This design was run with a modified .lib file in place of the original IHP SG13G2 PDK's. Gate delays, capacitances and power were changed (see the excerpt below), so these are not the results of the original IHP SG13G2. The PDK's .lef, .gds and wire RC files are unchanged.

$ cat config.mk
export PLATFORM = ihp-sg13g2
export DESIGN_NAME = serial_add_sub_flat
export DESIGN_NICKNAME = d
export VERILOG_FILES = /design/src/rtl/serial_arith_pkg.sv /design/src/rtl/serial_add_sub_if.sv /design/src/rtl/full_adder_bit.sv /design/src/rtl/serial_add_sub.sv /design/src/flat_wrapper.sv
export SDC_FILE = /design/constraint.sdc
export NUM_CORES = 1
export LEC_CHECK = 0
export ABC_AREA = 1
export ABC_CLOCK_PERIOD_IN_PS = 1060
export BUFFER_PORTS_ARGS = -buffer_cell sg13g2_buf_2
export CAP_MARGIN = 25
export CORE_AREA = 20 20 100 103
export CTS_CLUSTER_DIAMETER = 150
export DETAILED_ROUTE_END_ITERATION = 8
export DIE_AREA = 0 0 120 123
export HOLD_SLACK_MARGIN = 0.08
export LIB_FILES = /design/modified/sg13g2_stdcell_typ_1p20V_25C.lib
export PLACE_DENSITY = 0.88
export SLEW_MARGIN = 30
export SYNTH_ARGS = -nofsm -noshare
export SYNTH_HDL_FRONTEND = slang
export SYNTH_SLANG_ARGS = --single-unit
$ cat constraint.sdc
create_clock -name clk -period 1.06 [get_ports clk]
set_clock_uncertainty 0.2 [all_clocks]
set_input_delay 0.212 -clock clk [delete_from_list [all_inputs] [get_ports clk]]
set_output_delay 0.212 -clock clk [all_outputs]
set_load 0.02 [all_outputs]
$ cat src/rtl/serial_arith_pkg.sv
// Shared types for the bit-serial arithmetic block: FSM state encoding and operation codes.
package serial_arith_pkg;

  typedef enum logic [1:0] {
    IDLE = 2'd0,
    RUN  = 2'd1,
    DONE = 2'd2
  } state_e;

  localparam logic OP_ADD = 1'b0;
  localparam logic OP_SUB = 1'b1;

endpackage

$ cat src/rtl/serial_add_sub_if.sv
// Request/result bundle for serial_add_sub; master issues operands, slave returns the result.
interface serial_add_sub_if #(
  parameter int WIDTH = 8
);
  logic             start;
  logic             sub;
  logic [WIDTH-1:0] a;
  logic [WIDTH-1:0] b;
  logic             busy;
  logic             done;
  logic [WIDTH-1:0] result;
  logic             cout;
  logic             overflow;

  modport master (
    output start, sub, a, b,
    input  busy, done, result, cout, overflow
  );

  modport slave (
    input  start, sub, a, b,
    output busy, done, result, cout, overflow
  );
endinterface

$ cat src/rtl/full_adder_bit.sv
// One-bit full adder: the single arithmetic slice reused every cycle by serial_add_sub.
module full_adder_bit (
  input  logic a,
  input  logic b,
  input  logic cin,
  output logic sum,
  output logic cout
);

  assign sum  = a ^ b ^ cin;
  assign cout = (a & b) | (a & cin) | (b & cin);

endmodule

$ cat src/rtl/serial_add_sub.sv
// Bit-serial adder/subtractor: one operand bit per clock, LSB first, through a single
// full-adder slice with a registered carry; result, carry-out and overflow land with done.
module serial_add_sub
  import serial_arith_pkg::*;
#(
  parameter  int WIDTH = 8,
  localparam int CNT_W = $clog2(WIDTH + 1)
) (
  input logic              clk,
  input logic              rst_n,
  serial_add_sub_if.slave  bus
);

  localparam logic [CNT_W-1:0] LAST_BIT = CNT_W'(WIDTH - 1);

  state_e           state;
  logic [WIDTH-1:0] a_sh;
  logic [WIDTH-1:0] b_sh;
  logic [WIDTH-1:0] acc;
  logic [CNT_W-1:0] cnt;
  logic             carry;
  logic             s;
  logic             c;

  full_adder_bit u_slice (
    .a    (a_sh[0]),
    .b    (b_sh[0]),
    .cin  (carry),
    .sum  (s),
    .cout (c)
  );

  always_ff @(posedge clk or negedge rst_n) begin
    if (!rst_n) begin
      state        <= IDLE;
      a_sh         <= '0;
      b_sh         <= '0;
      acc          <= '0;
      cnt          <= '0;
      carry        <= 1'b0;
      bus.busy     <= 1'b0;
      bus.done     <= 1'b0;
      bus.result   <= '0;
      bus.cout     <= 1'b0;
      bus.overflow <= 1'b0;
    end else begin
      bus.done <= 1'b0;
      case (state)
        IDLE, DONE: begin
          if (bus.start) begin
            // Subtraction is a + ~b + 1: the +1 enters as the initial carry.
            a_sh     <= bus.a;
            b_sh     <= (bus.sub == OP_SUB) ? ~bus.b : bus.b;
            carry    <= (bus.sub == OP_SUB);
            cnt      <= '0;
            acc      <= '0;
            bus.busy <= 1'b1;
            state    <= RUN;
          end else begin
            state <= IDLE;
          end
        end
        RUN: begin
          acc   <= {s, acc[WIDTH-1:1]};
          a_sh  <= {1'b0, a_sh[WIDTH-1:1]};
          b_sh  <= {1'b0, b_sh[WIDTH-1:1]};
          carry <= c;
          cnt   <= cnt + 1'b1;
          if (cnt == LAST_BIT) begin
            // carry still holds the carry into the MSB while c is the carry out of it.
            bus.result   <= {s, acc[WIDTH-1:1]};
            bus.cout     <= c;
            bus.overflow <= carry ^ c;
            bus.done     <= 1'b1;
            bus.busy     <= 1'b0;
            state        <= DONE;
          end
        end
        default: state <= IDLE;
      endcase
    end
  end

endmodule

$ cat src/flat_wrapper.sv
// flat-port wrapper written by rule: the top's interface ports become plain ports
module serial_add_sub_flat import serial_arith_pkg::*;
#(
  parameter  int WIDTH = 8,
  localparam int CNT_W = $clog2(WIDTH + 1)
)
  (clk, rst_n, bus_start, bus_sub, bus_a, bus_b, bus_busy, bus_done, bus_result, bus_cout, bus_overflow);
  serial_add_sub_if #(.WIDTH(WIDTH)) bus_i ();
  input logic clk;
  input logic rst_n;
  input wire logic [$bits(bus_i.start)-1:0] bus_start;
  input wire logic [$bits(bus_i.sub)-1:0] bus_sub;
  input wire logic [$bits(bus_i.a)-1:0] bus_a;
  input wire logic [$bits(bus_i.b)-1:0] bus_b;
  output wire logic [$bits(bus_i.busy)-1:0] bus_busy;
  output wire logic [$bits(bus_i.done)-1:0] bus_done;
  output wire logic [$bits(bus_i.result)-1:0] bus_result;
  output wire logic [$bits(bus_i.cout)-1:0] bus_cout;
  output wire logic [$bits(bus_i.overflow)-1:0] bus_overflow;
  assign bus_i.start = bus_start;
  assign bus_i.sub = bus_sub;
  assign bus_i.a = bus_a;
  assign bus_i.b = bus_b;
  assign bus_busy = bus_i.busy;
  assign bus_done = bus_i.done;
  assign bus_result = bus_i.result;
  assign bus_cout = bus_i.cout;
  assign bus_overflow = bus_i.overflow;
  serial_add_sub #(.WIDTH(WIDTH)) u_core (.clk(clk), .rst_n(rst_n), .bus(bus_i));
endmodule
$ cat ihp-sg13g2_excerpts/config.mk
# Excerpt of ihp-sg13g2/config.mk
# The design's config.mk overrides what is set with ?=.
export DONT_USE_CELLS += \
sg13g2_lgcp_1 \
sg13g2_sighold \
sg13g2_slgcp_1 \
sg13g2_dfrbp_2
export IO_PLACER_V ?= Metal2
export IO_PLACER_H ?= Metal3
export CORE_MARGIN ?= 17.5
export PLACE_DENSITY ?= 0.65
export MIN_ROUTING_LAYER    ?= Metal2
export MAX_ROUTING_LAYER    ?= Metal5
$ cat ihp-sg13g2_excerpts/tech.lef
# Excerpt of ihp-sg13g2/lef/sg13g2_tech.lef
LAYER Metal1
  TYPE ROUTING ;
  DIRECTION HORIZONTAL ;
  PITCH 0.42 ;
  WIDTH 0.16 ;
END Metal1
LAYER Metal2
  TYPE ROUTING ;
  DIRECTION VERTICAL ;
  PITCH 0.48 ;
  WIDTH 0.20 ;
END Metal2
LAYER Metal3
  TYPE ROUTING ;
  DIRECTION HORIZONTAL ;
  PITCH 0.42 ;
  WIDTH 0.20 ;
END Metal3
LAYER Metal4
  TYPE ROUTING ;
  DIRECTION VERTICAL ;
  PITCH 0.48 ;
  WIDTH 0.20 ;
END Metal4
LAYER Metal5
  TYPE ROUTING ;
  DIRECTION HORIZONTAL ;
  PITCH 0.42 ;
  WIDTH 0.20 ;
END Metal5
# Excerpt of ihp-sg13g2/lef/sg13g2_stdcell.lef
SITE CoreSite
  CLASS CORE ;
  SIZE 0.48 BY 3.78 ;
END CoreSite
$ cat ihp-sg13g2_excerpts/setRC.tcl
# Excerpt of ihp-sg13g2/setRC.tcl
# kohm/um and pF/um, for estimates until the routed wires are extracted.
set_layer_rc -layer Metal2 -resistance 2.53519E-03 -capacitance 1.69121E-04
set_layer_rc -layer Metal3 -resistance 1.54329E-03 -capacitance 1.82832E-04
set_layer_rc -layer Metal4 -resistance 6.31424E-04 -capacitance 1.66454E-04
set_layer_rc -layer Metal5 -resistance 6.84051E-04 -capacitance 8.57431E-05
set_wire_rc -signal -resistance 2.07259E-03 -capacitance 1.73072E-04
set_wire_rc -clock -resistance 2.48603E-03 -capacitance 1.44812E-04
$ cat ihp-sg13g2_excerpts/modified/cells.lib
/* modified .lib: these are not the original PDK's values */
/* Excerpt of the modified library that the flow read. It holds, for a selection of cell families,
   the type with the most total area after synthesis of run 1. Some cells of the worst setup path
   after synthesis of run 1 are included. Some of that path's arcs have their delay table, with only
   the index points near the path's slews and loads. Further tables are examples, with their first
   few index points only. Everything else is left out. */
/* /design/modified/sg13g2_stdcell_typ_1p20V_25C.lib (modified) */
library (sg13g2_stdcell_typ_1p20V_25C) {
  delay_model : table_lookup;
  capacitive_load_unit (1,pf);
  leakage_power_unit : "1pW";
  time_unit : "1ns";
  voltage_unit : "1V";
  nom_voltage : 1.2;
  power_lut_template (POWER_7x7ds1) {
    variable_1 : input_transition_time;
    variable_2 : total_output_net_capacitance;
  }
  lu_table_template (TIMING_DELAY_7x7ds1) {
    variable_1 : input_net_transition;
    variable_2 : total_output_net_capacitance;
  }
  power_lut_template (passive_POWER_7x1ds1) {
    variable_1 : input_transition_time;
  }
  cell (sg13g2_a21oi_1) {
    area : 9.072;
    cell_leakage_power : 117.911;
    pin (Y) {
      direction : "output";
      function : "!((A1*A2)+B1)";
      max_capacitance : 0.3;
      timing () {
        related_pin : "A1";
        timing_sense : negative_unate;
        timing_type : combinational;
        cell_rise (TIMING_DELAY_7x7ds1) {
          index_1 ("0.0186, 0.0966");
          index_2 ("0.001, 0.0234, 0.039");
          values ( \
            "0.0337753, 0.128666, 0.19349", \
            "0.0523064, 0.152037, 0.217166" \
          );
        }
      }
      internal_power () {
        related_pin : "B1";
        rise_power (POWER_7x7ds1) {
          index_1 ("0.0186, 0.0966, 0.174");
          index_2 ("0.001, 0.0234");
          values ( \
            "0.00282212, 0.00338519", \
            "0.00274732, 0.00307201", \
            "0.00294111, 0.00297568" \
          );
        }
      }
    }
    pin (A1) {
      direction : "input";
      capacitance : 0.0022303;
      rise_capacitance : 0.00220958;
      fall_capacitance : 0.00225102;
    }
    pin (A2) {
      direction : "input";
      capacitance : 0.00225662;
      rise_capacitance : 0.00229091;
      fall_capacitance : 0.00222234;
    }
    pin (B1) {
      direction : "input";
      capacitance : 0.00212993;
      rise_capacitance : 0.00218211;
      fall_capacitance : 0.00207776;
    }
  }
  cell (sg13g2_and2_1) {
    area : 9.072;
    cell_leakage_power : 92.1987;
    pin (X) {
      direction : "output";
      function : "(A*B)";
      max_capacitance : 0.3;
      timing () {
        related_pin : "A";
        timing_sense : positive_unate;
        timing_type : combinational;
        cell_rise (TIMING_DELAY_7x7ds1) {
          index_1 ("0.0186, 0.0966");
          index_2 ("0.001, 0.0234");
          values ( \
            "0.0483972, 0.0986099", \
            "0.0718957, 0.122819" \
          );
        }
      }
    }
    pin (A) {
      direction : "input";
      capacitance : 0.00203405;
      rise_capacitance : 0.0020355;
      fall_capacitance : 0.00203259;
    }
    pin (B) {
      direction : "input";
      capacitance : 0.0020289;
      rise_capacitance : 0.0020716;
      fall_capacitance : 0.00198619;
    }
  }
  cell (sg13g2_buf_2) {
    area : 9.072;
    cell_leakage_power : 121.635;
    pin (X) {
      direction : "output";
      function : "A";
      max_capacitance : 0.6;
      timing () {
        related_pin : "A";
        timing_sense : positive_unate;
        timing_type : combinational;
        cell_rise (TIMING_DELAY_7x7ds1) {
          index_1 ("0.0186, 0.0966");
          index_2 ("0.001, 0.0468, 0.078");
          values ( \
            "0.0409299, 0.0921275, 0.124076", \
            "0.0682611, 0.120248, 0.152161" \
          );
        }
      }
    }
    pin (A) {
      direction : "input";
      capacitance : 0.00199064;
      rise_capacitance : 0.00202388;
      fall_capacitance : 0.0019574;
    }
  }
  cell (sg13g2_dfrbpq_1) {
    area : 48.9888;
    cell_leakage_power : 377.782;
    pin (Q) {
      direction : "output";
      function : "IQ";
      max_capacitance : 0.3;
      timing () {
        related_pin : "CLK";
        timing_sense : non_unate;
        timing_type : rising_edge;
        cell_rise (TIMING_DELAY_7x7ds1) {
          index_1 ("0.0186, 0.0966, 0.174");
          index_2 ("0.001, 0.0234");
          values ( \
            "0.184448, 0.261436", \
            "0.228782, 0.306448", \
            "0.259071, 0.336595" \
          );
        }
      }
    }
    pin (CLK) {
      direction : "input";
      capacitance : 0.00193878;
      rise_capacitance : 0.00207854;
      fall_capacitance : 0.00177571;
      internal_power () {
        rise_power (passive_POWER_7x1ds1) {
          index_1 ("0.0186, 0.0966");
          values ( \
            "0.00817463, 0.00788877" \
          );
        }
      }
    }
    pin (D) {
      direction : "input";
      capacitance : 0.000993734;
      rise_capacitance : 0.000986671;
      fall_capacitance : 0.0010008;
    }
    pin (RESET_B) {
      direction : "input";
      capacitance : 0.00356066;
      rise_capacitance : 0.00356761;
      fall_capacitance : 0.00355487;
    }
    ff (IQ,IQN) {
      clear : "RESET_B'";
      clocked_on : "CLK";
      next_state : "D";
    }
  }
  cell (sg13g2_inv_1) {
    area : 5.4432;
    cell_leakage_power : 57.9629;
    pin (Y) {
      direction : "output";
      function : "!(A)";
      max_capacitance : 0.3;
      timing () {
        related_pin : "A";
        timing_sense : negative_unate;
        timing_type : combinational;
        cell_rise (TIMING_DELAY_7x7ds1) {
          index_1 ("0.0186, 0.0966, 0.174");
          index_2 ("0.001, 0.0234");
          values ( \
            "0.0213873, 0.0882928", \
            "0.0414267, 0.132474", \
            "0.0514377, 0.167471" \
          );
        }
      }
      internal_power () {
        related_pin : "A";
        rise_power (POWER_7x7ds1) {
          index_1 ("0.0186, 0.0966, 0.174");
          index_2 ("0.001, 0.0234, 0.039");
          values ( \
            "0.00136653, 0.00175728, 0.0017519", \
            "0.00136613, 0.00153977, 0.00160876", \
            "0.00153126, 0.00148964, 0.00153131" \
          );
        }
      }
    }
    pin (A) {
      direction : "input";
      capacitance : 0.00298215;
      rise_capacitance : 0.00303597;
      fall_capacitance : 0.00292834;
    }
  }
  cell (sg13g2_nand2_1) {
    area : 7.2576;
    cell_leakage_power : 67.4338;
    pin (Y) {
      direction : "output";
      function : "!(A*B)";
      max_capacitance : 0.3;
    }
    pin (A) {
      direction : "input";
      capacitance : 0.00242418;
      rise_capacitance : 0.00245922;
      fall_capacitance : 0.00238914;
    }
    pin (B) {
      direction : "input";
      capacitance : 0.00250162;
      rise_capacitance : 0.00260067;
      fall_capacitance : 0.00240257;
    }
  }
  cell (sg13g2_nand2_2) {
    area : 10.8864;
    pin (Y) {
      direction : "output";
      function : "!(A*B)";
      max_capacitance : 0.6;
      timing () {
        related_pin : "A";
        timing_sense : negative_unate;
        timing_type : combinational;
        cell_fall (TIMING_DELAY_7x7ds1) {
          index_1 ("0.0966, 0.174");
          index_2 ("0.001, 0.0468");
          values ( \
            "0.0515841, 0.180078", \
            "0.064087, 0.218194" \
          );
        }
      }
      timing () {
        related_pin : "B";
        timing_sense : negative_unate;
        timing_type : combinational;
        cell_fall (TIMING_DELAY_7x7ds1) {
          index_1 ("0.0186, 0.0966, 0.174");
          index_2 ("0.001, 0.0468, 0.078");
          values ( \
            "0.0355522, 0.141176, 0.211658", \
            "0.0607968, 0.180362, 0.251603", \
            "0.0749699, 0.213805, 0.288273" \
          );
        }
      }
    }
    pin (A) {
      direction : "input";
      capacitance : 0.00469696;
      rise_capacitance : 0.00477474;
      fall_capacitance : 0.00461919;
    }
    pin (B) {
      direction : "input";
      capacitance : 0.00479903;
      rise_capacitance : 0.00499994;
      fall_capacitance : 0.00459812;
    }
  }
  cell (sg13g2_nor2_1) {
    area : 7.2576;
    cell_leakage_power : 112.776;
    pin (Y) {
      direction : "output";
      function : "!(A+B)";
      max_capacitance : 0.3;
      timing () {
        related_pin : "B";
        timing_sense : negative_unate;
        timing_type : combinational;
        cell_fall (TIMING_DELAY_7x7ds1) {
          index_1 ("0.0186, 0.0966, 0.174");
          index_2 ("0.001, 0.0234");
          values ( \
            "0.0195254, 0.0656291", \
            "0.0384449, 0.106605", \
            "0.0485438, 0.1372" \
          );
        }
      }
    }
    pin (A) {
      direction : "input";
      capacitance : 0.00316231;
      rise_capacitance : 0.00313267;
      fall_capacitance : 0.00319195;
    }
    pin (B) {
      direction : "input";
      capacitance : 0.00303582;
      rise_capacitance : 0.00311248;
      fall_capacitance : 0.00295915;
    }
  }
  cell (sg13g2_nor2_2) {
    area : 10.8864;
    pin (Y) {
      direction : "output";
      function : "!(A+B)";
      max_capacitance : 0.3;
      timing () {
        related_pin : "A";
        timing_sense : negative_unate;
        timing_type : combinational;
        cell_rise (TIMING_DELAY_7x7ds1) {
          index_1 ("0.0186, 0.0966");
          index_2 ("0.0234, 0.039");
          values ( \
            "0.0945207, 0.134888", \
            "0.121839, 0.162915" \
          );
        }
      }
    }
    pin (A) {
      direction : "input";
      capacitance : 0.00603545;
      rise_capacitance : 0.0059879;
      fall_capacitance : 0.006083;
    }
    pin (B) {
      direction : "input";
      capacitance : 0.00582849;
      rise_capacitance : 0.00598116;
      fall_capacitance : 0.00567581;
    }
  }
  cell (sg13g2_o21ai_1) {
    area : 9.072;
    cell_leakage_power : 153.234;
    pin (Y) {
      direction : "output";
      function : "!((A1+A2)*B1)";
      max_capacitance : 0.3;
      timing () {
        related_pin : "A1";
        timing_sense : negative_unate;
        timing_type : combinational;
        cell_rise (TIMING_DELAY_7x7ds1) {
          index_1 ("0.0186, 0.0966");
          index_2 ("0.001, 0.0234, 0.039");
          values ( \
            "0.0541416, 0.181138, 0.268097", \
            "0.0772321, 0.207386, 0.294574" \
          );
        }
      }
    }
    pin (A1) {
      direction : "input";
      capacitance : 0.00364127;
      rise_capacitance : 0.00374131;
      fall_capacitance : 0.00354123;
    }
    pin (A2) {
      direction : "input";
      capacitance : 0.00360785;
      rise_capacitance : 0.00380974;
      fall_capacitance : 0.00340595;
    }
    pin (B1) {
      direction : "input";
      capacitance : 0.0034664;
      rise_capacitance : 0.00356359;
      fall_capacitance : 0.00336921;
    }
  }
  cell (sg13g2_xor2_1) {
    area : 14.5152;
    cell_leakage_power : 245.807;
    pin (X) {
      direction : "output";
      function : "(A^B)";
      max_capacitance : 0.3;
      timing () {
        related_pin : "A";
        timing_sense : non_unate;
        timing_type : combinational;
        cell_rise (TIMING_DELAY_7x7ds1) {
          index_1 ("0.0186, 0.0966");
          index_2 ("0.001, 0.0234");
          values ( \
            "0.0475682, 0.15444", \
            "0.0707451, 0.181251" \
          );
        }
      }
    }
    pin (A) {
      direction : "input";
      capacitance : 0.00488348;
      rise_capacitance : 0.0049416;
      fall_capacitance : 0.00482535;
    }
    pin (B) {
      direction : "input";
      capacitance : 0.00436527;
      rise_capacitance : 0.00443425;
      fall_capacitance : 0.00429628;
    }
  }
}
(results with the modified .lib)
[The excerpt's cells in the synthesized netlist of run 1]
Instances and area
  dfrbpq_1: number 42, area 2057.5 µm²
  a21oi_1: number 26, area 235.9 µm²
  inv_1: number 38, area 206.8 µm²
  nand2_1: number 28, area 203.2 µm²
  xor2_1: number 7, area 101.6 µm²
  o21ai_1: number 9, area 81.6 µm²
  nor2_1: number 8, area 58.1 µm²
  buf_2: number 4, area 36.3 µm²
  nand2_2: number 3, area 32.7 µm²
  nor2_2: number 3, area 32.7 µm²
  and2_1: number 2, area 18.1 µm²
  other types (7): number 36, area 353.2 µm²
  all cells: number 206, area 3417.8 µm²

[Worst setup path after synthesis of run 1, arc by arc]
OpenSTA, ideal clock, no wires.
Start of the path
  path type: register to register
  clock arrival at the launching flip-flop: 0.0000 ns
Arcs
  dfrbpq_1: pins CLK->Q, transitions rise->rise, slew at the input 0.0000 ns, load capacitance 0.0135 pF, cell delay 0.2169 ns, output arrival 0.2169 ns
  nand2_2: pins B->Y, transitions rise->fall, slew at the input 0.0770 ns, load capacitance 0.0156 pF, cell delay 0.0915 ns, output arrival 0.3084 ns
  nor2_2: pins A->Y, transitions fall->rise, slew at the input 0.0682 ns, load capacitance 0.0247 pF, cell delay 0.1152 ns, output arrival 0.4236 ns
  nand2_2: pins A->Y, transitions rise->fall, slew at the input 0.1077 ns, load capacitance 0.0106 pF, cell delay 0.0812 ns, output arrival 0.5048 ns
  nor2_1: pins A->Y, transitions fall->rise, slew at the input 0.0619 ns, load capacitance 0.0031 pF, cell delay 0.0604 ns, output arrival 0.5651 ns
  nor2_1: pins B->Y, transitions rise->fall, slew at the input 0.0440 ns, load capacitance 0.0010 pF, cell delay 0.0257 ns, output arrival 0.5908 ns
At the end point
  arrival: 0.5908 ns
  data required time: 0.7220 ns
  slack: 0.1312 ns

(results with the modified .lib)
==> metrics.md, run 1 <==
| Metric | Value |
|---|---|
| Final hold slack | `between 0.09 and 0.1 ns` |
| R2R setup slack | `roughly 0.06 ns` |
| Worst slew pin tran | `around 0.11 ns` |
| CP Launch Type | `flip-flop` |
| Yosys warnings | `1` |
| Worst-path maximum fanout | `8` |
| First-pass GRT wire length | `about 9400 µm` |
| Slowest-stage cell, CP | `dfrbpq_2` |
| Crit-path cells | `inv_2 -> nor2_2 -> nor2_2 -> buf_1 -> inv_2 -> o21ai_1` |
| Avg Vias per Cell | `about 5.6` |
| GRT Util Overall | `0.0567` |
| CP endpoint kind | `flip-flop` |
| Worst-path clk slew | `around 0.03 ns` |
| Die width | `~120 µm` |
| CTS Buffer Depth | `2` |
| Clock tree sinks | `between 40 and 50` |
| Multi-input logic area | `approximately 1100 µm²` |
| Starting density of the core | `0.540` |
| Routed wire length | `~5900 µm` |
| Cell leakage power | `0.162 µW` |
| Area growth from synthesis to layout | `23.7%` |
| Hold Vio Cnt, Final | `0` |
| Number of global-route vias before repair | `between 1,500 and 2,000` |
| Core outline area | `around 6300 µm²` |
| Post-route total power | `slightly below 5000 µW` |
| Die Ht | `123 µm` |
| Die Footprint | `14,800 µm²` |
| Ant diodes | `0` |
| Max cap viols | `0` |
| Final Critical Period | `approximately 1.0 ns` |
| HPWL Detailed | `approximately 4400 µm` |
| Post-route ant nets | `0` |
| H-tree depth | `3` |
| Pins Over Slew Limit | `0` |
| Synth top area share | `0.602` |
| TritonRoute pass-1 iters | `4` |
| Metal2 Wirelength | `roughly 3300 µm` |
| Sequential share of the synthesized area | `0.602` |
| Core Rows | `21` |
| Part of the cycle the worst path needs | `0.943` |
| Buf/Inv on CP | `3` |
| Routed wl Metal3 | `~2400 µm` |
| Pin count of the biggest net entering global routing | `9` |
| Num CTS Buffers | `9` |
| Outcome | `finished clean` |
| Clock latency on the worst-skew pair | `~0.15 ns` |
| Util after Layout | `0.668` |
| Metal4 routed WL | `between 200 and 250 µm` |
| Worst vdd ir | `approximately 6300 µV` |
| Number of library cell types mapped by synthesis | `18` |
| CP peak stage delay | `between 0.2 and 0.25 ns` |
| Slew HR | `0.955` |
| WP data arrival | `approximately 0.8 ns` |
| Syn Area/Cell | `16.6 µm²` |
| Routed len/inst | `between 20 and 25 µm` |
| NumNets Final | `around 300` |
| Register Area | `2060 µm²` |
| 1st-iter DRT viols | `between 40 and 50` |
| CTS tree | `built` |
| Cell count after synthesis | `about 210` |
| Fill count | `310` |
| Share of cells above drive strength 1 | `0.227` |
| Crit path max-delay family | `buffers and inverters` |
| Cell Area, Synth | `approximately 3400 µm²` |
| Required time of the critical path | `0.85 ns` |
| DRC | `0` |
| Syn Nets | `around 230` |
| Top layer reached by signal wires | `Metal5` |
| Synth area leader | `dfrbpq_1` |
| Clk root buf | `buf_4` |
| GRT overflow | `0` |
| Setup violations, final | `0` |
| Worst Hold Class | `input pin to flip-flop` |
| I/O pin cnt | `32` |
| Gpl congestion | `0.495` |
| Register bit count reported by yosys | `42` |
| Synth area leaders | `dfrbpq_1, a21oi_1, inv_1` |
| Crit path kind | `flip-flop to flip-flop` |
| Setup TNS | `0 ns` |
| Taps Inserted | `0` |
| FMAX | `about 1000 MHz` |
| Power Dens Cells | `roughly 1200 nW/µm²` |
| Antenna violations before repair | `0` |
| Pins over their fanout limit | `0` |
| PortBufs | `31` |
| Via count | `1,576` |
-- layout by cell type (no fill, tap or decap), drive strengths merged --
cell type    count
buf             72
nor3             3
nand2           31
nor2            11
a21oi           26
inv             40
nand3            8
xnor2            2
xor2             7
nor2b            2
and2             2
o21ai            9
a22oi           15
dfrbpq          42
dlygate4sd3     12
-- state kept, by name (all words and copies together) (netlist names) --
register             count
u_core.a_sh              8
u_core.b_sh              8
u_core.bus.result        8
u_core.acc               7
u_core.cnt               4
u_core.state             2
u_core.bus.busy          1
u_core.bus.cout          1
u_core.bus.done          1
u_core.bus.overflow      1
u_core.carry             1
-- worst paths after layout --
check                                     start                    to  depth (start not counted)
setup / recovery                u_core.state[0]        u_core.a_sh[1]                          6
hold / removal                         bus_b[4]        u_core.b_sh[4]                          4
hold reg to reg            u_core.bus.result[0]  u_core.bus.result[0]                          2
min in group asynchronous                 rst_n       u_core.state[0]                          2
max in group asynchronous                 rst_n        u_core.b_sh[3]                          4
setup reg to reg                u_core.state[0]        u_core.a_sh[1]                          6
-- layer usage --
| metal | global-route usage | vias to the layer above |
|---|---|---|
| Metal1 | - | 840 |
| Metal2 | 0.148 | 689 |
| Metal3 | 0.0848 | 41 |
| Metal4 | 0.00157 | 6 |
| Metal5 | 0 | - |
-- cell type report --
cell class	count	share of cell area
Clock buffer	15	0.0438
Inverter	40	0.0524
Sequential cell	42	0.488
Timing Repair Buffer	69	0.161
Multi-Input combinational cell	116	0.256
-- what timing repair did --
action | 4_1_cts | 5_1_grt
endpoints found under the hold margin | 13 | 0
gates resized for setup | 1 | 5
setup buffers | 0 | 2
hold buffers | 12 | 0
endpoints found under the setup margin | 1 | 16
cloned | 0 | 0
pin swaps | 0 | 1
-- where the power goes --
part	internal (µW)	switching, µW
registers	2290	230
logic	717	875
clock network	536	278
-- synth_stat cells --
| master | instances |
|---|---|
| buf_2 | 4 |
| a21oi_1 | 26 |
| dfrbpq_1 | 42 |
| nand2_1 | 28 |
| nor2b_1 | 2 |
| o21ai_1 | 9 |
| nor3_1 | 3 |
| and2_1 | 2 |
| nand2_2 | 3 |
| nor2_1 | 8 |
| xor2_1 | 7 |
| a22oi_1 | 15 |
| buf_1 | 4 |
| inv_1 | 38 |
| nand3_1 | 8 |
| xnor2_1 | 2 |
| nor2_2 | 3 |
| inv_2 | 2 |
-- kinds of logic after synthesis --
logic type / count (synthesis) / share of synthesized area
compound gates: 50 / 0.141
buf+inv: 48 / 0.0839
xor+xnor: 9 / 0.0382
simple gates: 57 / 0.135
flops: 42 / 0.602
-- metrics by stage --
stage / area (µm²) / setup WS (ns) / std cells
after CTS: 4200 / 0.0421 / 280
after floorplan: 3420 / 0.131 / 206
after detailed placement: 3820 / 0.0122 / 253
after global routing: 4230 / -0.00279 / 282
final: 4230 / 0.0607 / 282
after global placement: 3820 / 0.0466 / 253
-- worst min-delay path: stages --
cell and delay [ns]:
buf_2 0.04, xor2_1 0.04, nand2_1 0.03, nand3_1 0.06
No activity file was read; power rests on OpenSTA's default activity.
==> inputs of run 2 (changes only) <==
--- a/config.mk
+++ b/config.mk
@@ -6,17 +6,16 @@
 export NUM_CORES = 1
 export LEC_CHECK = 0
 export ABC_AREA = 1
-export ABC_CLOCK_PERIOD_IN_PS = 1060
+export ABC_CLOCK_PERIOD_IN_PS = 1280
 export BUFFER_PORTS_ARGS = -buffer_cell sg13g2_buf_2
 export CAP_MARGIN = 25
-export CORE_AREA = 20 20 100 103
+export CORE_AREA = 20 20 97 100
 export CTS_CLUSTER_DIAMETER = 150
 export DETAILED_ROUTE_END_ITERATION = 8
-export DIE_AREA = 0 0 120 123
+export DIE_AREA = 0 0 117 120
 export HOLD_SLACK_MARGIN = 0.08
 export LIB_FILES = /design/modified/sg13g2_stdcell_typ_1p20V_25C.lib
-export PLACE_DENSITY = 0.88
-export SLEW_MARGIN = 30
+export PLACE_DENSITY = 0.94
 export SYNTH_ARGS = -nofsm -noshare
 export SYNTH_HDL_FRONTEND = slang
 export SYNTH_SLANG_ARGS = --single-unit
==> constraint.sdc (replaced) <==
create_clock -name clk -period 1.28 [get_ports clk]
set_clock_uncertainty 0.2 [all_clocks]
set_input_delay 0.256 -clock clk [delete_from_list [all_inputs] [get_ports clk]]
set_output_delay 0.256 -clock clk [all_outputs]
set_load 0.02 [all_outputs]
(results with the modified .lib)
==> metrics.md, run 2 (synthesis results as in run 1) <==
| Metric | Value |
|---|---|
| Outcome | `finished clean` |
| Pins over their fanout limit | `0 (unchanged)` |
| Worst Hold End | `u_core.state[0]` |
| Slowest-stage cell, CP | `dfrbpq_1` |
| TritonRoute pass-1 iters | `4 (unchanged)` |
| Hold path cells | `3 (-1)` |
| Worst Hold Class | `input pin to flip-flop` |
| Clock latency on the worst-skew pair | `0.15 ns (about the same)` |
| Sw Pwr | `1150 µW (-17%)` |
| Slew HR | `0.926 (-0.0285)` |
| Num CTS Buffers | `9 (unchanged)` |
| Critical Path Most Common Cell | `buf_1` |
| Routed wire length | `5810 µm (-2.0%)` |
| FF-to-FF path depth | `6 (unchanged)` |
| RSZ-0062 raised after global routing | `no` |
| Part of the cycle the worst path needs | `0.840 (-0.103)` |
| Final Critical Period | `1.08 ns (+0.0759 ns)` |
| Number of global-route vias before repair | `1,626 (+0.99%)` |
| Starting density of the core | `0.589 (+0.0483)` |
| Core outline area | `5810 µm² (-8.2%)` |
| Die width | `117 µm (-2.5%)` |
| Required time of the critical path | `1.08 ns (+0.23 ns)` |
| GRT overflow | `0 (unchanged)` |
| Die Footprint | `14,000 µm² (-4.9%)` |
| Clock network power share | `0.170 (+0.005)` |
| Share of cells above drive strength 1 | `0.203 (-0.0240)` |
| CP Launch Point | `u_core.state[0]` |
| Buf/Inv on CP | `3 (unchanged)` |
| Die Ht | `120 µm (-2.4%)` |
| Avg Vias per Cell | `5.63 (+0.76%)` |
| Worst slack at placement | `0.147 ns (+0.135 ns)` |
| Commonest non-fill, non-tap cell in the layout | `dfrbpq_1` |
| Regs by FF count | `u_core.a_sh (8), u_core.b_sh (8), u_core.bus.result (8)` |
| Power Dens Cells | `983 nW/µm² (-16%)` |
| Hold Vio Cnt, Final | `0 (unchanged)` |
| R2R setup slack | `0.20 ns (+0.14 ns)` |
| Setup TNS | `0 ns (unchanged)` |
| First-pass GRT wire length | `9580 µm (+1.6%)` |
| Commonest non-fill, non-tap cells in the layout | `dfrbpq_1, inv_1, buf_2` |
| Routed len/inst | `21.4 µm (+2.0%)` |
| Ant diodes | `0 (unchanged)` |
| 1st-iter DRT viols | `93 (+120%)` |
| Worst slew pin tran | `0.185 ns (+0.0714 ns)` |
| Worst vdd ir | `11,300 µV (+80%)` |
| Setup violations, final | `0 (unchanged)` |
| Core Rows | `20 (-4.8%)` |
| Crit path max-delay family | `buffers and inverters` |
| WP data arrival | `0.88 ns (+0.09 ns)` |
| CP Launch Type | `flip-flop` |
| H-tree depth | `3 (unchanged)` |
| DRC | `0 (unchanged)` |
| Cell leakage power | `0.133 µW (-18%)` |
| Reg-to-reg critical path endpoint | `u_core.b_sh[6]` |
| CP peak stage delay | `0.24 ns (+0.02 ns)` |
| Worst R2R Start | `u_core.state[0]` |
| Final Worst Setup Slack | `0.205 ns (+0.144 ns)` |
| PortBufs | `31 (unchanged)` |
| Launch point of the worst hold path | `bus_start` |
| NumNets Final | `287 (-3.7%)` |
| Worst-path clk slew | `0.03 ns (about the same)` |
| Max cap viols | `0 (unchanged)` |
| Gpl congestion | `0.489 (-1.1%)` |
| Taps Inserted | `0 (unchanged)` |
| Logic pwr share | `0.311 (-0.012)` |
| Worst-path maximum fanout | `7 (-1)` |
| Clk root buf | `buf_4` |
| FMAX | `930 MHz (-7.1%)` |
| CTS Buffer Depth | `2 (unchanged)` |
| Switching share of total power | `0.286 (+0.00535)` |
| Via count | `1,526 (-3.2%)` |
| Worst path depth | `6 (unchanged)` |
| Post-route ant nets | `0 (unchanged)` |
| Cell-internal power | `2870 µW (-19%)` |
| CP endpoint kind | `flip-flop` |
| Pin count of the biggest net entering global routing | `9 (unchanged)` |
| CTS tree | `built` |
| I/O pin cnt | `32 (unchanged)` |
| Clock tree sinks | `42 (unchanged)` |
| HPWL Detailed | `4220 µm (-3.9%)` |
| Crit path kind | `flip-flop to flip-flop` |
| Seq pwr share | `0.519 (+0.008)` |
| Post-CTS setup buffer count | `0 (unchanged)` |
| Pins Over Slew Limit | `0 (unchanged)` |
| GRT Util Overall | `0.0613 (+0.00455)` |
| Crit-path cells | `inv_2 -> nor2_2 -> buf_1 -> buf_1 -> nand2_1 -> nand3_1` |
| Area growth from synthesis to layout | `19.6%` |
| Antenna violations before repair | `0 (unchanged)` |
==> run 2: cell types whose count changed in the layout (fill, tap and decap cells not counted), sizes merged <==
| cell | delta |
|---|---|
| buf | -7 |
| dlygate4sd3 | -4 |
==> run 2: metal layers <==
metal	global-route usage	share of wire	wire, µm
Metal5	0	0	0
Metal3	0.0935	0.43	2490
Metal2	0.161	0.55	3200
Metal4	0	0.021	123
==> run 2: repair_timing <==
action / in CTS / in global routing
gates resized for setup: 0 / 0
hold buffers: 8 / 0
setup endpoints to repair: 0 / 0
endpoints found under the hold margin: 8 / 0
==> run 2: how the worst max path moves through the flow <==
stage / endpoint
after floorplan: u_core.b_sh[7]
after global placement: u_core.b_sh[2]
after detailed placement: u_core.b_sh[6]
after CTS: u_core.b_sh[6]
after global routing: u_core.bus.result[4]
final: u_core.b_sh[6]
==> run 2: power by group through the flow <==
stage / Sequential, µW / Combinational (µW) / Clock (µW)
6_report: 2090 / 1250 / 682
5_1_grt: 2130 / 1410 / 745
4_1_cts: 2090 / 1250 / 696
3_5_place_dp: 2100 / 1200 / 0
3_3_place_gp: 2080 / 1160 / 0
2_1_floorplan: 2120 / 734 / 0
==> run 2: layout make-up <==
class	count	area, µm²
sequential	42	2060
inverter	40	221
multi-input combinational	116	1070
timing repair buffer	58	552
clock buffer	15	185
fill	271	1720
==> run 2: through the flow <==
stage	instance area [µm²]	hold slack (ns)	utilization	cells	power [µW]
after floorplan	3420	0.0917	-	206	2860
after global placement	3770	0.100	0.650	248	3230
after detailed placement	3770	0.100	0.650	248	3300
after CTS	4090	0.0807	0.704	271	4030
after global routing	4090	0.0810	0.704	271	4290
final	4090	0.0871	0.704	271	4020
==> run 2: worst register-to-register path, stage by stage (launching register included) <==
cell and delay (ns):
dfrbpq_1 0.24, inv_2 0.05, nor2_2 0.09, buf_1 0.12
buf_1 0.12, nand2_1 0.07, nand3_1 0.06
==> inputs of run 3 (changes only) <==
--- a/config.mk
+++ b/config.mk
@@ -6,16 +6,16 @@
 export NUM_CORES = 1
 export LEC_CHECK = 0
 export ABC_AREA = 1
-export ABC_CLOCK_PERIOD_IN_PS = 1280
+export ABC_CLOCK_PERIOD_IN_PS = 1000
 export BUFFER_PORTS_ARGS = -buffer_cell sg13g2_buf_2
 export CAP_MARGIN = 25
-export CORE_AREA = 20 20 97 100
+export CORE_AREA = 20 20 100 103
 export CTS_CLUSTER_DIAMETER = 150
 export DETAILED_ROUTE_END_ITERATION = 8
-export DIE_AREA = 0 0 117 120
+export DIE_AREA = 0 0 120 123
 export HOLD_SLACK_MARGIN = 0.08
 export LIB_FILES = /design/modified/sg13g2_stdcell_typ_1p20V_25C.lib
-export PLACE_DENSITY = 0.94
+export PLACE_DENSITY = 0.88
 export SYNTH_ARGS = -nofsm -noshare
 export SYNTH_HDL_FRONTEND = slang
 export SYNTH_SLANG_ARGS = --single-unit
==> constraint.sdc (replaced) <==
create_clock -name clk -period 1 [get_ports clk]
set_clock_uncertainty 0.2 [all_clocks]
set_input_delay 0.2 -clock clk [delete_from_list [all_inputs] [get_ports clk]]
set_output_delay 0.2 -clock clk [all_outputs]
set_load 0.02 [all_outputs]
(results with the modified .lib)
==> metrics.md, run 3 (synthesis results as in run 1) <==
| Metric | Value |
|---|---|
| Clock latency on the worst-skew pair | `0.15 ns (about the same)` |
| Required time of the critical path | `0.79 ns (-0.29 ns)` |
| CTS Buffer Depth | `2 (unchanged)` |
| H-tree depth | `3 (unchanged)` |
| Non-filler cells, final | `293 (+8.1%)` |
| Slowest-stage cell, CP | `dfrbpq_2` |
| Power Dens Cells | `1240 nW/µm² (+26%)` |
| GRT Util Overall | `0.0594 (-0.00192)` |
| Final Critical Period | `0.998 ns (-0.0773 ns)` |
| Regs by FF count | `u_core.a_sh (8), u_core.b_sh (8), u_core.bus.result (8)` |
| Cell leakage power | `0.152 µW (+14%)` |
| Core Rows | `21 (+5.0%)` |
| CTS tree | `built` |
| Num CTS Buffers | `9 (unchanged)` |
| Top layer reached by signal wires | `Metal4` |
| CP Launch Type | `flip-flop` |
| Worst vdd ir | `13,200 µV (+17%)` |
| GRT overflow | `0 (unchanged)` |
| TritonRoute pass-1 iters | `4 (unchanged)` |
| Hold Vio Cnt, Final | `0 (unchanged)` |
| Clock tree sinks | `42 (unchanged)` |
| I/O pin cnt | `32 (unchanged)` |
| Crit path kind | `flip-flop to flip-flop` |
| CP Capture Point | `u_core.a_sh[2]` |
| Antenna violations before repair | `0 (unchanged)` |
| Outcome | `finished clean` |
| HPWL Detailed | `4530 µm (+7.5%)` |
| Routed wl Metal3 | `2520 µm (+1.4%)` |
| Slew HR | `0.952 (+0.0261)` |
| Setup violations, final | `0 (unchanged)` |
| Metal4 routed WL | `93 µm (-24%)` |
| Commonest non-fill, non-tap cells in the layout | `buf_2, dfrbpq_1, inv_1` |
| Worst Hold Class | `input pin to flip-flop` |
| Pins Over Slew Limit | `0 (unchanged)` |
| 1st-iter DRT viols | `90 (-3.2%)` |
| Die Ht | `123 µm (+2.5%)` |
| Part of the cycle the worst path needs | `0.998 (+0.158)` |
| Worst-path maximum fanout | `8 (+1)` |
| Metal2 Wirelength | `3740 µm (+17%)` |
| Routed wire length | `6360 µm (+9.5%)` |
| PortBufs | `31 (unchanged)` |
| Core outline area | `6330 µm² (+8.9%)` |
| Post-route total power | `5450 µW (+36%)` |
| Worst slack at placement | `-0.0123 ns (-0.159 ns)` |
| FF-to-FF path depth | `6 (unchanged)` |
| Die width | `120 µm (+2.6%)` |
| WP data arrival | `0.79 ns (-0.09 ns)` |
| First-pass GRT wire length | `9690 µm (+1.1%)` |
| Commonest non-fill, non-tap cell in the layout | `buf_2` |
| Taps Inserted | `0 (unchanged)` |
| NumNets Final | `309 (+7.7%)` |
| CP Launch Point | `u_core.state[0]` |
| CP endpoint kind | `flip-flop` |
| CP peak stage delay | `0.23 ns (about the same)` |
| Share of cells above drive strength 1 | `0.242 (+0.0394)` |
| Crit-path cells | `inv_2 -> nor2_2 -> nor2_2 -> buf_4 -> inv_4 -> o21ai_1` |
| DRC | `0 (unchanged)` |
| RSZ-0062 raised after global routing | `yes` |
| Clk root buf | `buf_4` |
| Critical Path Most Common Cell | `nor2_2` |
| Fill count | `297 (+9.6%)` |
| Area growth from synthesis to layout | `28.3%` |
| Final Worst Setup Slack | `0.00212 ns (-0.203 ns)` |
| Post-route ant nets | `0 (unchanged)` |
| Setup TNS | `0 ns (unchanged)` |
| Max cap viols | `0 (unchanged)` |
| Avg Vias per Cell | `5.38 (-4.4%)` |
| Launch point of the worst hold path | `bus_b[5]` |
| Worst slew pin tran | `0.119 ns (-0.0654 ns)` |
| Number of global-route vias before repair | `1,631 (+0.31%)` |
| Pins over their fanout limit | `0 (unchanged)` |
| Util after Layout | `0.694 (-0.0107)` |
| Reg-to-reg critical path endpoint | `u_core.a_sh[2]` |
| Die Footprint | `14,800 µm² (+5.1%)` |
| R2R setup slack | `0.002 ns (-0.20 ns)` |
| Worst-path clk slew | `0.03 ns (about the same)` |
| Via count | `1,577 (+3.3%)` |
| Worst R2R Start | `u_core.state[0]` |
| Ant diodes | `0 (unchanged)` |
| Starting density of the core | `0.540 (-0.0483)` |
| FMAX | `1000 MHz (+7.7%)` |
| Gpl congestion | `0.496 (+1.4%)` |
| Post-Place Cells | `259 (+4.4%)` |
| Routed len/inst | `21.7 µm (+1.3%)` |
| Pin count of the biggest net entering global routing | `9 (unchanged)` |
==> run 3: cell count changes in the layout (fill, tap and decap cells not counted), moves of 2 or more <==
cell	before	now
dlygate4sd3_1	8	15
buf_4	9	11
buf_2	38	45
a21oi_1	26	24
a21oi_2	0	2
buf_1	18	23
==> run 3: how the worst min path moves through the flow <==
stage                            to  slack, ns  cells after the start
4_1_cts              u_core.b_sh[5]       0.08                      4
5_1_grt              u_core.b_sh[5]       0.09                      4
3_3_place_gp   u_core.bus.result[0]       0.09                      2
3_5_place_dp   u_core.bus.result[0]       0.10                      2
2_1_floorplan  u_core.bus.result[0]       0.09                      2
6_report             u_core.b_sh[5]       0.09                      4
==> run 3: final cells by class <==
type                    count  area, µm²  area share
multi-input cells         116       1100       0.251
flip-flops and latches     42       2060       0.469
clock buffers              15        185      0.0422
inverters                  40        225      0.0513
repair buffers             80        818       0.187
==> run 3: per-layer routing <==
layer,vias up,GRT usage
Metal1,864,-
Metal2,691,0.159
Metal3,22,0.0867
Metal4,0,0
Metal5,-,0
==> run 3: repair_timing <==
item                       4_1_cts  5_1_grt
setup endpoints to repair        5       26
cloned                           0        0
hold buffers                    15        0
hold endpoints to repair        17        0
pin swaps                        0        4
setup buffers                    0        4
gates resized for setup          2       12
==> run 3: power breakdown <==
part,switching (µW),total [µW],internal [µW]
Combinational,1000,1910,905
Sequential,247,2670,2420
Clock,306,875,569
Total,1560,5450,3900
==> run 3: stage by stage <==
stage / instance area, µm² / hold slack (ns)
global placement: 3870 / 0.0944
detailed placement: 3870 / 0.105
global route: 4390 / 0.0895
CTS: 4310 / 0.0845
finish: 4390 / 0.0863
floorplan: 3420 / 0.0917
==> run 3: critical path, delay by kind of cell (launching register included) <==
| family | cells | cell delay [ns] |
|---|---|---|
| buf+inv | 3 | 0.19 |
| compound gates | 1 | 0.09 |
| flops | 1 | 0.23 |
| simple gates | 2 | 0.14 |
